--- config.mk ---
export PLATFORM = ihp-sg13g2
export DESIGN_NAME = shiftreg_loader_flat
export DESIGN_NICKNAME = d
export VERILOG_FILES = /design/src/rtl/srload_pkg.sv /design/src/rtl/shiftreg_loader_if.sv /design/src/rtl/srload_serializer.sv /design/src/rtl/shiftreg_loader.sv /design/src/flat_wrapper.sv
export SDC_FILE = /design/constraint.sdc
export NUM_CORES = 1
export LEC_CHECK = 0
export BUFFER_PORTS_ARGS = -buffer_cell sg13g2_buf_4
export CAP_MARGIN = 20
export CORE_UTILIZATION = 57
export DETAILED_ROUTE_END_ITERATION = 8
export GPL_TIMING_DRIVEN = 0
export HOLD_SLACK_MARGIN = 0.06
export PLACE_DENSITY = 0.82
export REMOVE_ABC_BUFFERS = 1
export SETUP_SLACK_MARGIN = 0.4
export SLEW_MARGIN = 20
export SYNTH_ARGS = -nofsm -noshare
export SYNTH_HDL_FRONTEND = slang
export SYNTH_SLANG_ARGS = --single-unit
--- constraint.sdc ---
create_clock -name CLK -period 1.2 [get_ports CLK]
set_input_delay 0.18 -clock CLK [delete_from_list [all_inputs] [get_ports CLK]]
set_output_delay 0.18 -clock CLK [all_outputs]
set_load 0.02 [all_outputs]
--- src/rtl/srload_pkg.sv ---
// srload_pkg: shared state encoding, default register sizes and width helpers for the serial loader
package srload_pkg;
  typedef enum logic [2:0] {IDLE, SH_STAT, LAT_STAT, SH_DYN, LAT_DYN, FIN} state_t;
  localparam int DEF_SIZESRSTAT = 88;
  localparam int DEF_SIZESRDYN = 16;
  localparam int DEF_CLKDIV = 4;
  function automatic int max2(input int a, input int b);
    return a > b ? a : b;
  endfunction
  function automatic int cw(input int n);
    return n > 1 ? $clog2(n) : 1;
  endfunction
endpackage

--- src/rtl/shiftreg_loader_if.sv ---
// shiftreg_loader_if: request/word inputs and serial/select/latch outputs of the loader
interface shiftreg_loader_if
  import srload_pkg::*;
#(
  parameter int SIZESRSTAT = DEF_SIZESRSTAT,
  parameter int SIZESRDYN = DEF_SIZESRDYN
);
  logic START;
  logic [SIZESRSTAT-1:0] STAT_WORD;
  logic [SIZESRDYN-1:0] DYN_WORD;
  logic SDATA;
  logic SHIFT;
  logic SELSTAT;
  logic SELDYN;
  logic LATCH_STAT;
  logic LATCH_DYN;
  logic BUSY;
  logic DONE;
  modport master (
    output START, STAT_WORD, DYN_WORD,
    input SDATA, SHIFT, SELSTAT, SELDYN, LATCH_STAT, LATCH_DYN, BUSY, DONE
  );
  modport slave (
    input START, STAT_WORD, DYN_WORD,
    output SDATA, SHIFT, SELSTAT, SELDYN, LATCH_STAT, LATCH_DYN, BUSY, DONE
  );
endinterface

--- src/rtl/srload_serializer.sv ---
// srload_serializer: parallel-in MSB-first serial-out with bit-period divider and shift strobe
module srload_serializer
  import srload_pkg::*;
#(
  parameter int W = 8,
  parameter int CLKDIV = 2,
  parameter int BW = cw(W)
) (
  input  logic          clk_i,
  input  logic          rst_n_i,
  input  logic          load_i,
  input  logic [W-1:0]  data_i,
  input  logic [BW-1:0] top_i,
  input  logic          en_i,
  output logic          sdata_o,
  output logic          shift_o,
  output logic          last_o
);
  localparam int DW = cw(CLKDIV);
  localparam logic [DW-1:0] DIV_END = DW'(CLKDIV - 1);
  localparam logic [DW-1:0] ONE_D = DW'(1);
  localparam logic [BW-1:0] ONE_B = BW'(1);
  logic [W-1:0] data_q, data_d;
  logic [BW-1:0] idx_q, idx_d;
  logic [DW-1:0] div_q, div_d;
  assign sdata_o = en_i & data_q[idx_q];
  assign shift_o = en_i & (div_q == DIV_END);
  assign last_o = shift_o & (idx_q == '0);
  // reload on a new phase, otherwise advance the divider and step the bit index on each strobe
  always_comb begin
    data_d = load_i ? data_i : data_q;
    idx_d = load_i ? top_i : (shift_o && idx_q != '0) ? idx_q - ONE_B : idx_q;
    div_d = load_i ? '0 : !en_i ? div_q : shift_o ? '0 : div_q + ONE_D;
  end
  // serializer state registers
  always_ff @(posedge clk_i) begin
    if (!rst_n_i) begin
      data_q <= '0;
      idx_q <= '0;
      div_q <= '0;
    end else begin
      data_q <= data_d;
      idx_q <= idx_d;
      div_q <= div_d;
    end
  end
endmodule

--- src/rtl/shiftreg_loader.sv ---
// shiftreg_loader: loads static then dynamic shift registers serially; SRLOAD_STAT_SKIP_EN skips an unchanged static word
module shiftreg_loader
  import srload_pkg::*;
#(
  parameter int SIZESRSTAT = DEF_SIZESRSTAT,
  parameter int SIZESRDYN = DEF_SIZESRDYN,
  parameter int CLKDIV = DEF_CLKDIV
) (
  input logic CLK,
  input logic RST_N,
  shiftreg_loader_if.slave bus
);
  localparam int MAXW = max2(SIZESRSTAT, SIZESRDYN);
  localparam int BW = cw(MAXW);
  localparam logic [BW-1:0] TOP_STAT = BW'(SIZESRSTAT - 1);
  localparam logic [BW-1:0] TOP_DYN = BW'(SIZESRDYN - 1);
  state_t state_q, state_d;
  logic [SIZESRDYN-1:0] dyn_q;
  logic ld, en, last, skip;
  logic [MAXW-1:0] ld_data;
  logic [BW-1:0] ld_top;
  logic accept;
  assign accept = state_q == IDLE && bus.START;
`ifdef SRLOAD_STAT_SKIP_EN
  logic [SIZESRSTAT-1:0] stat_q, kept_q;
  logic kept_v_q;
  assign skip = kept_v_q && bus.STAT_WORD == kept_q;
  // remember the static word once its latch has actually been pulsed
  always_ff @(posedge CLK) begin
    if (!RST_N) begin
      stat_q <= '0;
      kept_q <= '0;
      kept_v_q <= 1'b0;
    end else begin
      if (accept) stat_q <= bus.STAT_WORD;
      if (state_q == LAT_STAT) begin
        kept_q <= stat_q;
        kept_v_q <= 1'b1;
      end
    end
  end
`else
  assign skip = 1'b0;
`endif
  // state register
  always_ff @(posedge CLK) begin
    if (!RST_N) state_q <= IDLE;
    else state_q <= state_d;
  end
  // dynamic word shadow; the static word goes straight into the serializer at acceptance
  always_ff @(posedge CLK) begin
    if (!RST_N) dyn_q <= '0;
    else if (accept) dyn_q <= bus.DYN_WORD;
  end
  // next state and serializer reload selection
  always_comb begin
    state_d = state_q;
    ld = 1'b0;
    en = 1'b0;
    ld_data = MAXW'(bus.STAT_WORD);
    ld_top = TOP_STAT;
    case (state_q)
      IDLE: if (bus.START) begin
        ld = 1'b1;
        state_d = skip ? SH_DYN : SH_STAT;
        ld_data = skip ? MAXW'(bus.DYN_WORD) : MAXW'(bus.STAT_WORD);
        ld_top = skip ? TOP_DYN : TOP_STAT;
      end
      SH_STAT: begin
        en = 1'b1;
        state_d = last ? LAT_STAT : SH_STAT;
      end
      LAT_STAT: begin
        ld = 1'b1;
        ld_data = MAXW'(dyn_q);
        ld_top = TOP_DYN;
        state_d = SH_DYN;
      end
      SH_DYN: begin
        en = 1'b1;
        state_d = last ? LAT_DYN : SH_DYN;
      end
      LAT_DYN: state_d = FIN;
      FIN: state_d = IDLE;
      default: state_d = IDLE;
    endcase
  end
  srload_serializer #(.W(MAXW), .CLKDIV(CLKDIV), .BW(BW)) u_ser (
    .clk_i(CLK),
    .rst_n_i(RST_N),
    .load_i(ld),
    .data_i(ld_data),
    .top_i(ld_top),
    .en_i(en),
    .sdata_o(bus.SDATA),
    .shift_o(bus.SHIFT),
    .last_o(last)
  );
  assign bus.SELSTAT = state_q == SH_STAT || state_q == LAT_STAT;
  assign bus.SELDYN = state_q == SH_DYN || state_q == LAT_DYN;
  assign bus.LATCH_STAT = state_q == LAT_STAT;
  assign bus.LATCH_DYN = state_q == LAT_DYN;
  assign bus.BUSY = state_q != IDLE;
  assign bus.DONE = state_q == FIN;
endmodule

--- src/flat_wrapper.sv ---
// flat-port wrapper written by rule: the top's interface ports become plain ports
module shiftreg_loader_flat import srload_pkg::*;
#(
  parameter int SIZESRSTAT = DEF_SIZESRSTAT,
  parameter int SIZESRDYN = DEF_SIZESRDYN,
  parameter int CLKDIV = DEF_CLKDIV
)
  (CLK, RST_N, bus_START, bus_STAT_WORD, bus_DYN_WORD, bus_SDATA, bus_SHIFT, bus_SELSTAT, bus_SELDYN, bus_LATCH_STAT, bus_LATCH_DYN, bus_BUSY, bus_DONE);
  shiftreg_loader_if #(.SIZESRSTAT(SIZESRSTAT), .SIZESRDYN(SIZESRDYN)) bus_i ();
  input logic CLK;
  input logic RST_N;
  input wire logic [$bits(bus_i.START)-1:0] bus_START;
  input wire logic [$bits(bus_i.STAT_WORD)-1:0] bus_STAT_WORD;
  input wire logic [$bits(bus_i.DYN_WORD)-1:0] bus_DYN_WORD;
  output wire logic [$bits(bus_i.SDATA)-1:0] bus_SDATA;
  output wire logic [$bits(bus_i.SHIFT)-1:0] bus_SHIFT;
  output wire logic [$bits(bus_i.SELSTAT)-1:0] bus_SELSTAT;
  output wire logic [$bits(bus_i.SELDYN)-1:0] bus_SELDYN;
  output wire logic [$bits(bus_i.LATCH_STAT)-1:0] bus_LATCH_STAT;
  output wire logic [$bits(bus_i.LATCH_DYN)-1:0] bus_LATCH_DYN;
  output wire logic [$bits(bus_i.BUSY)-1:0] bus_BUSY;
  output wire logic [$bits(bus_i.DONE)-1:0] bus_DONE;
  assign bus_i.START = bus_START;
  assign bus_i.STAT_WORD = bus_STAT_WORD;
  assign bus_i.DYN_WORD = bus_DYN_WORD;
  assign bus_SDATA = bus_i.SDATA;
  assign bus_SHIFT = bus_i.SHIFT;
  assign bus_SELSTAT = bus_i.SELSTAT;
  assign bus_SELDYN = bus_i.SELDYN;
  assign bus_LATCH_STAT = bus_i.LATCH_STAT;
  assign bus_LATCH_DYN = bus_i.LATCH_DYN;
  assign bus_BUSY = bus_i.BUSY;
  assign bus_DONE = bus_i.DONE;
  shiftreg_loader #(.SIZESRSTAT(SIZESRSTAT), .SIZESRDYN(SIZESRDYN), .CLKDIV(CLKDIV)) u_core (.CLK(CLK), .RST_N(RST_N), .bus(bus_i));
endmodule
==> results of run 1 <==
[per-stage QoR]
stage / worst slack [ns] / instances
floorplan: -1.937 / 719
detailed placement: -0.9641 / 917
global placement: -2.985 / 833
[logic make-up after synthesis]
family                 after synthesis  synth area share (%)
AO/OA/AOI/OAI                      130                 11.63
XOR/XNOR                             4                0.5141
buffers and inverters               70                 8.080
flip-flops                         116                 50.31
multiplexers                        32                 7.615
other                                1               0.06426
AND/OR/NAND/NOR                    309                 21.78
==> metrics, run 1 <==
RePlAce Congestion 0.5033; IO Count approximately 120; area fraction of the dominant cell type after synthesis a little over 50%; dpl cell area roughly 14000 µm²; initial core utilization about three fifths; Distinct cells, synth 35; share of the yosys chip area belonging to registers 50.31%; Seq cells post-synth ~120; total CTS buffers slightly below 50; Post-Syn Area per Cell 17.06 µm²; Most used DFF post-synth dfrbpq_1; top cell type by total area after synthesis dfrbpq_1; postcts setup bufs 62; die width 175.8 µm; synth cell count leaders nand2_1, dfrbpq_1, a21oi_1; Rows 36; htree depth 5; Clock Path Buffers 3; Yosys Warn Count 1; post-cts hold buffer count 94; Halt Stage clock tree synthesis; status did not finish; top-count cell post-synth nand2_1; clock sink total ~120; mapped cell area about 11000 µm²; DP HPWL 18.75 mm; Root Driver buf_8; Gate Count Post-Synth between 600 and 700; error msg [ERROR DPL-0038] Utilization greater than 100%, impossible to legalize; post-cts sizing count 371; port bufs between 100 and 150; Synth area leaders dfrbpq_1, nand2_1, a21oi_1; Die H 175.8 µm
==> run 2, diff against run 1 <==
- CORE_UTILIZATION: 57 -> 40
- HOLD_SLACK_MARGIN: 0.06 -> default
- PLACE_DENSITY: 0.82 -> default
- PLACE_DENSITY_LB_ADDON: default -> 0.15
- SETUP_SLACK_MARGIN: 0.4 -> default
==> run 2 against run 1 <==
Effect of this change:
- synthesized area is the same
- the flow now finishes, with violations (max-fanout violations, negative setup slack)
- synthesized cell count stayed put
==> metrics, run 2 <==
worst vdd ir 12.14 mV; fin nets between 1000 and 1500; Skew-Pair Late Insertion Delay about 0.37 ns; Leak a little over 700 nW; DRT Wirelength between 30 and 40 mm; DP HPWL 19.35 mm (+3.2%); Tapcell Cnt 0; Root Driver buf_8; CP Launch Point u_core.u_ser.idx_q[1]; Slew @ Worst Pin between 0.2 and 0.3 ns; Req. time, crit path approximately 1.0 ns; Clock power frac 43.0%; RePlAce Congestion 0.5406 (+7.4%); Max Freq just over 500 MHz; Pre-antenna DRT Iters 5; WL/cell ~29 µm; CTS tree built; P per Cell Area 627.6 nW/µm²; die area 41220 µm²; violated checks max-fanout violations, negative setup slack; Clock Skew between 0.01 and 0.015 ns; Gate Count Post-Synth 662 (unchanged); Fillers 1040; dpl cell area 13540 µm² (about the same); Rows 44 (+22%); Flop pwr share ~43%; share of the yosys chip area belonging to registers 50.31% (unchanged); fin crit share 161.0%; fraction of layout cells with a size suffix above 1 between 40% and 50%; Net Sw Frac between 10% and 20%; routed via count roughly 6500; Post-Syn Area per Cell 17.06 µm² (unchanged); synth cell count leaders nand2_1, dfrbpq_1, a21oi_1; DRC Markers 0; initial antenna violation count 0; Finished Cell Area ~21000 µm²; CP endpoint kind output port; max cap viols 0; Synth area leaders dfrbpq_1, nand2_1, a21oi_1; Largest regs u_core.u_ser.data_q (88), u_core.dyn_q (16), u_core.u_ser.idx_q (7); top cell type by total area after synthesis dfrbpq_1; FF-to-FF End u_core.u_ser.data_q[11]; final hold vios 0; R2R Setup Slk -0.34 ns; die width 203.0 µm (+16%); logic gate share of total power ~14%; minimum clock period between 1.5 and 2 ns; top-count cell post-synth nand2_1; CP max FO 4; RSZ-0062 raised after global routing yes; pre-CTS setup slack -0.8592 ns (+0.1049 ns); mapped cell area 11290 µm² (unchanged); Worst EP arrival 1.75 ns; commonest cells after routing, fill and taps aside nand2_1, tiehi, buf_4; largest net degree at the start of global routing 17; GRT Total Usage just under 10%; Final WS setup -0.7321 ns; antenna-violating nets left 0; Max-slew headroom between 80% and 90%; # setup viols final around 120; Clock Path Buffers 3 (unchanged); initial core utilization 40.54% (-19 points); Yosys Warn Count 1 (unchanged); GR Overflow Total 0; max FFs per register between 80 and 90; htree depth 5 (unchanged); r2r worst-path depth 13; Antenna diodes 0; Cell Int Power 0.01061 W; register bank with the most flops u_core.u_ser.data_q; kind of critical path flip-flop to output port; Seq cells post-synth 116 (unchanged); clock sink total 116 (unchanged); worst r2r src u_core.state_q[1]; vias in the first global route about 6500; IO Count 115 (unchanged); end of the critical path bus_SDATA; TNS Setup -14.62 ns; fin util between 70% and 80%; clk slew on worst S/H paths 0.03 ns; area fraction of the dominant cell type after synthesis 50.31% (unchanged); First DRT Iteration DRCs between 400 and 500; Worst setup SP type flip-flop; Hold WC Path Type input port to flip-flop; status finished, violations left; DR vias/cell about 5.6; Most used DFF post-synth dfrbpq_1; Sw Pwr between 0.002 and 0.0025 W; port bufs 114 (unchanged); first-pass GRT wire length around 46 mm; Die H 203.0 µm (+16%); Layout area overhead 83.98%; Pins Over Slew Limit 0; most common cell after layout, fill and taps aside nand2_1; total core area about 28000 µm²; total CTS buffers 49 (unchanged); max-fanout violation count 1; Distinct cells, synth 35 (unchanged)
## run 2: cell counts after synthesis
No cell type changed its count.
## run 2: final cells by class
class | count | area (µm²) | area share (%)
repair buffers | 373 | 7078 | 34.06
flip-flops and latches | 116 | 5697 | 27.42
multi-input cells | 475 | 5492 | 26.43
clock buffers | 49 | 1504 | 7.238
tie cells | 116 | 841.9 | 4.051
inverters | 12 | 101.6 | 0.4890
clock inverters | 12 | 65.32 | 0.3143
## run 2: worst min-delay path by stage
stage | cells after the start | startpoint | endpoint
after floorplan | 2 | RST_N | u_core.u_ser.idx_q[2]
after global placement | 2 | u_core.u_ser.data_q[87] | u_core.u_ser.data_q[87]
after detailed placement | 2 | u_core.u_ser.data_q[40] | u_core.u_ser.data_q[40]
after CTS | 2 | bus_START | u_core.u_ser.idx_q[5]
after global routing | 4 | bus_STAT_WORD[4] | u_core.u_ser.data_q[4]
final | 4 | bus_STAT_WORD[0] | u_core.u_ser.data_q[0]
## run 2: critical path: stages (launching register included)
cell and delay (ns):
dfrbpq_2 0.24, buf_4 0.14, nor2b_2 0.13, a221oi_1 0.10, a21o_1 0.16, a22oi_1 0.11
nand2_1 0.10, a221oi_1 0.23, buf_4 0.17
## run 2: cells by family (layout without fill, tap and decap cells)
kind of cell              after synthesis  after routing  share of synthesized area [%]
and+or+nand+nor                       309            309                          21.78
AOI/OAI and AO/OA                     130            130                          11.63
DFF                                   116            116                          50.31
buffers and inverters                  70            446                          8.080
muxes                                  32             32                          7.615
xor gates and xnor gates                4              4                         0.5141
other                                   1            116                        0.06426
## run 2: per-layer routing
metal   vias to the layer above  wire [µm]  global-route usage, %
Metal1                     3223          -                      -
Metal2                     3024      18560                  26.03
Metal3                      254      12470                  13.68
Metal4                        0       1974                 0.2814
Metal5                        -          0                      0
## run 2: repair_timing
| item | in CTS | in global routing |
|---|---|---|
| hold endpoints to repair | 92 | 1 |
| resized for setup | 341 | 178 |
| hold buffers | 89 | 1 |
| endpoints found under the setup margin | 124 | 124 |
| pin swaps | 87 | 60 |
| setup buffers | 46 | 67 |
## run 2: metrics by stage
step                      hold WS, ns  instances  total power, W
after floorplan                0.2646        719        0.006119
after global placement         0.2860        833        0.006505
after detailed placement       0.2901        916        0.006522
after CTS                    0.001431       1109         0.01274
after global routing          0.05560       1153         0.01339
final                         0.07445       1153         0.01304
## run 2: power by group through the flow
stage	Sequential (W)	Clock (W)	Combinational (W)
after floorplan	0.00562	0	0.000503
after global placement	0.00565	0	0.000851
after detailed placement	0.00560	0	0.000919
after CTS	0.00557	0.00558	0.00159
after global routing	0.00559	0.00584	0.00196
final	0.00558	0.00560	0.00186
(Power assumes the default switching activity.)
==> run 3, diff against run 2 <==
- clock period: 1.2 -> 2.4 ns (I/O delays scaled with it)
==> run 3 against run 2 <==
Effect of this change:
- the flow finishes with violations (max-fanout violations)
- combinational power fell by 75%
- non-clock buffer count decreased by 176
- via count fell by 18%
- utilization shrank 20 points
- critical path depth rose by 1
- clock-buffer cell count did not move
- sequential power fell by 50%
- worst hold slack improved by 0.092 ns
==> metrics, run 3 (synthesized netlist as in run 2, its figures left out) <==
status finished, violations left; violated checks max-fanout violations; initial antenna violation count 0 (unchanged); DRT Wirelength 24.71 mm (-25%); Worst EP arrival 1.86 ns (+0.11 ns); Clock Skew 0.005111 ns (-0.007749 ns); Fillers 1561 (+50%); Metal3 wire length 10.58 mm (-15%); Rows 44 (unchanged); largest net degree at the start of global routing 17 (unchanged); clk slew on worst S/H paths 0.02 ns (about the same); total CTS buffers 49 (unchanged); vias in the first global route 5800 (-11%); die width 203.0 µm (unchanged); first-pass GRT wire length 39.14 mm (-15%); CTS tree built; initial core utilization 40.54% (unchanged); Max Freq roughly 450 MHz; P per Cell Area 396.8 nW/µm² (-37%); register bank with the most flops u_core.u_ser.data_q; Root Driver buf_8; commonest cells after routing, fill and taps aside nand2_1, buf_4, dfrbpq_1, tiehi, a21oi_1; TNS Setup 0 ns (+14.62 ns); CP endpoint kind output port; RePlAce Congestion 0.5406 (unchanged); Slew @ Worst Pin 0.2743 ns (-0.02269 ns); GRT Total Usage 8.214% (-1.4 points); # setup viols final 0 (-100%); Die H 203.0 µm (unchanged); Worst setup SP type flip-flop; Pre-antenna DRT Iters 5 (unchanged); minimum clock period around 2.2 ns; Top Usage Layer GRT Metal2; total core area 27860 µm² (unchanged); Cell Int Power 0.004967 W (-53%); max-fanout violation count 1 (unchanged); Metal4 wire len 341 µm (-83%); RSZ-0062 raised after global routing no; post-cts hold buffer count 0 (-100%); CP max FO 8 (+4); DR vias/cell 5.477 (-2.9%); Pins Over Slew Limit 0 (unchanged); antenna-violating nets left 0 (unchanged); clock sink total 116 (unchanged); most common cell after layout, fill and taps aside nand2_1; Sw Pwr 0.001042 W (-57%); kind of critical path flip-flop to output port; Hold WC Path Type input port to flip-flop; Metal3 Use GR 12.80% (-0.88 points); DRC Markers 0 (unchanged); Tapcell Cnt 0 (unchanged); DP HPWL 19.35 mm (unchanged); DRT Metal2 WL 13.75 mm (-26%); fin nets 1074 (-14%); Antenna diodes 0 (unchanged); Metal2 global-route usage 20.95% (-5.1 points); htree depth 5 (unchanged); Req. time, crit path 2.04 ns (+1.02 ns); Largest regs u_core.u_ser.data_q (88), u_core.dyn_q (16), u_core.u_ser.idx_q (7); First DRT Iteration DRCs 221 (-48%); Skew-Pair Late Insertion Delay 0.36 ns (about the same); worst vdd ir 8.152 mV (-33%); Clock power frac 46.0% (+3.0 points); Layout area overhead 34.12%; Metal4 usage 0.01082% (-0.27 points); port bufs 114 (unchanged); final hold vios 0 (unchanged); Net Sw Frac 17.34% (-1.3 points); max FFs per register 88 (unchanged); fin crit share between 90 and 100%; Clock Path Buffers 3 (unchanged); Flop pwr share 46.3% (+3.5 points); fraction of layout cells with a size suffix above 1 18.12% (-22 points); max cap viols 0 (unchanged); die area 41220 µm² (unchanged); Max-slew headroom 89.06% (+0.91 points); total power 0.006010 W (-54%); postcts setup bufs 0 (-100%); IO Count 115 (unchanged); GR Overflow Total 0 (unchanged); routed via count 5351 (-18%); WL/cell 25.29 µm (-12%); Leak 895.3 nW (+25%); logic gate share of total power 7.7% (-6.5 points)
==> run 3: changes by cell type in the layout (fill, tap and decap cells not counted), sizes merged <==
cell	previous run	this run
dlygate4sd3	90	0
buf	332	246
==> run 3: path summary, 6_finish.rpt <==
kind / startpoint / cells past startpoint / endpoint / slack (ns)
max: u_core.u_ser.idx_q[0] / 9 / bus_SDATA / 0.18
min: RST_N / 3 / u_core.u_ser.idx_q[2] / 0.17
max reg2reg: u_core.state_q[1] / 13 / u_core.u_ser.data_q[2] / 0.37
min reg2reg: u_core.u_ser.data_q[40] / 2 / u_core.u_ser.data_q[40] / 0.29
==> run 3: per-stage QoR <==
step | utilization [%] | hold WS [ns] | std cells | worst slack, ns | area, µm²
6_report | 54.37 | 0.1664 | 977 | 0.1795 | 15150
5_1_grt | 54.37 | 0.1467 | 977 | 0.01117 | 15150
4_1_cts | 54.27 | 0.1476 | 977 | 0.03144 | 15120
3_5_place_dp | 48.60 | 0.2901 | 916 | 0.1608 | 13540
3_3_place_gp | 46.44 | 0.2860 | 833 | -2.031 | 12940
2_1_floorplan | - | 0.2755 | 719 | -0.7371 | 11280
==> run 3: per-layer routing <==
metal	part of all wire [%]	vias to the layer above
Metal2	56	2406
Metal3	43	69
Metal1	-	2871
Metal5	0.16	-
Metal4	1.4	5
==> run 3: cell type report <==
class / count / area [µm²] / area share [%]
sequential: 116 / 5683 / 37.51
tie: 116 / 841.9 / 5.558
multi-input combinational: 475 / 4692 / 30.97
clock inverter: 12 / 65.32 / 0.4312
timing repair buffer: 197 / 2293 / 15.14
clock buffer: 49 / 1504 / 9.929
inverter: 12 / 68.95 / 0.4551
==> run 3: what timing repair did <==
action	CTS	global route
setup endpoints to repair	1	1
gates resized for setup	6	7
endpoints found under the hold margin	0	0
==> run 3: critical path, cell delays in order (launching register included) <==
cell      delay, ns
dfrbpq_1       0.19
buf_4          0.16
buf_2          0.17
nor2b_1        0.18
a221oi_1       0.10
a21o_1         0.13
a22oi_1        0.10
nand2_1        0.08
a221oi_1       0.22
buf_4          0.17
==> run 3: power groups by stage <==
stage | registers, W | logic (W) | clock network (W)
2_1_floorplan | 0.00281 | 0.000251 | 0
3_3_place_gp | 0.00283 | 0.000425 | 0
3_5_place_dp | 0.00280 | 0.000460 | 0
4_1_cts | 0.00278 | 0.000464 | 0.00279
5_1_grt | 0.00279 | 0.000514 | 0.00289
6_report | 0.00278 | 0.000463 | 0.00276
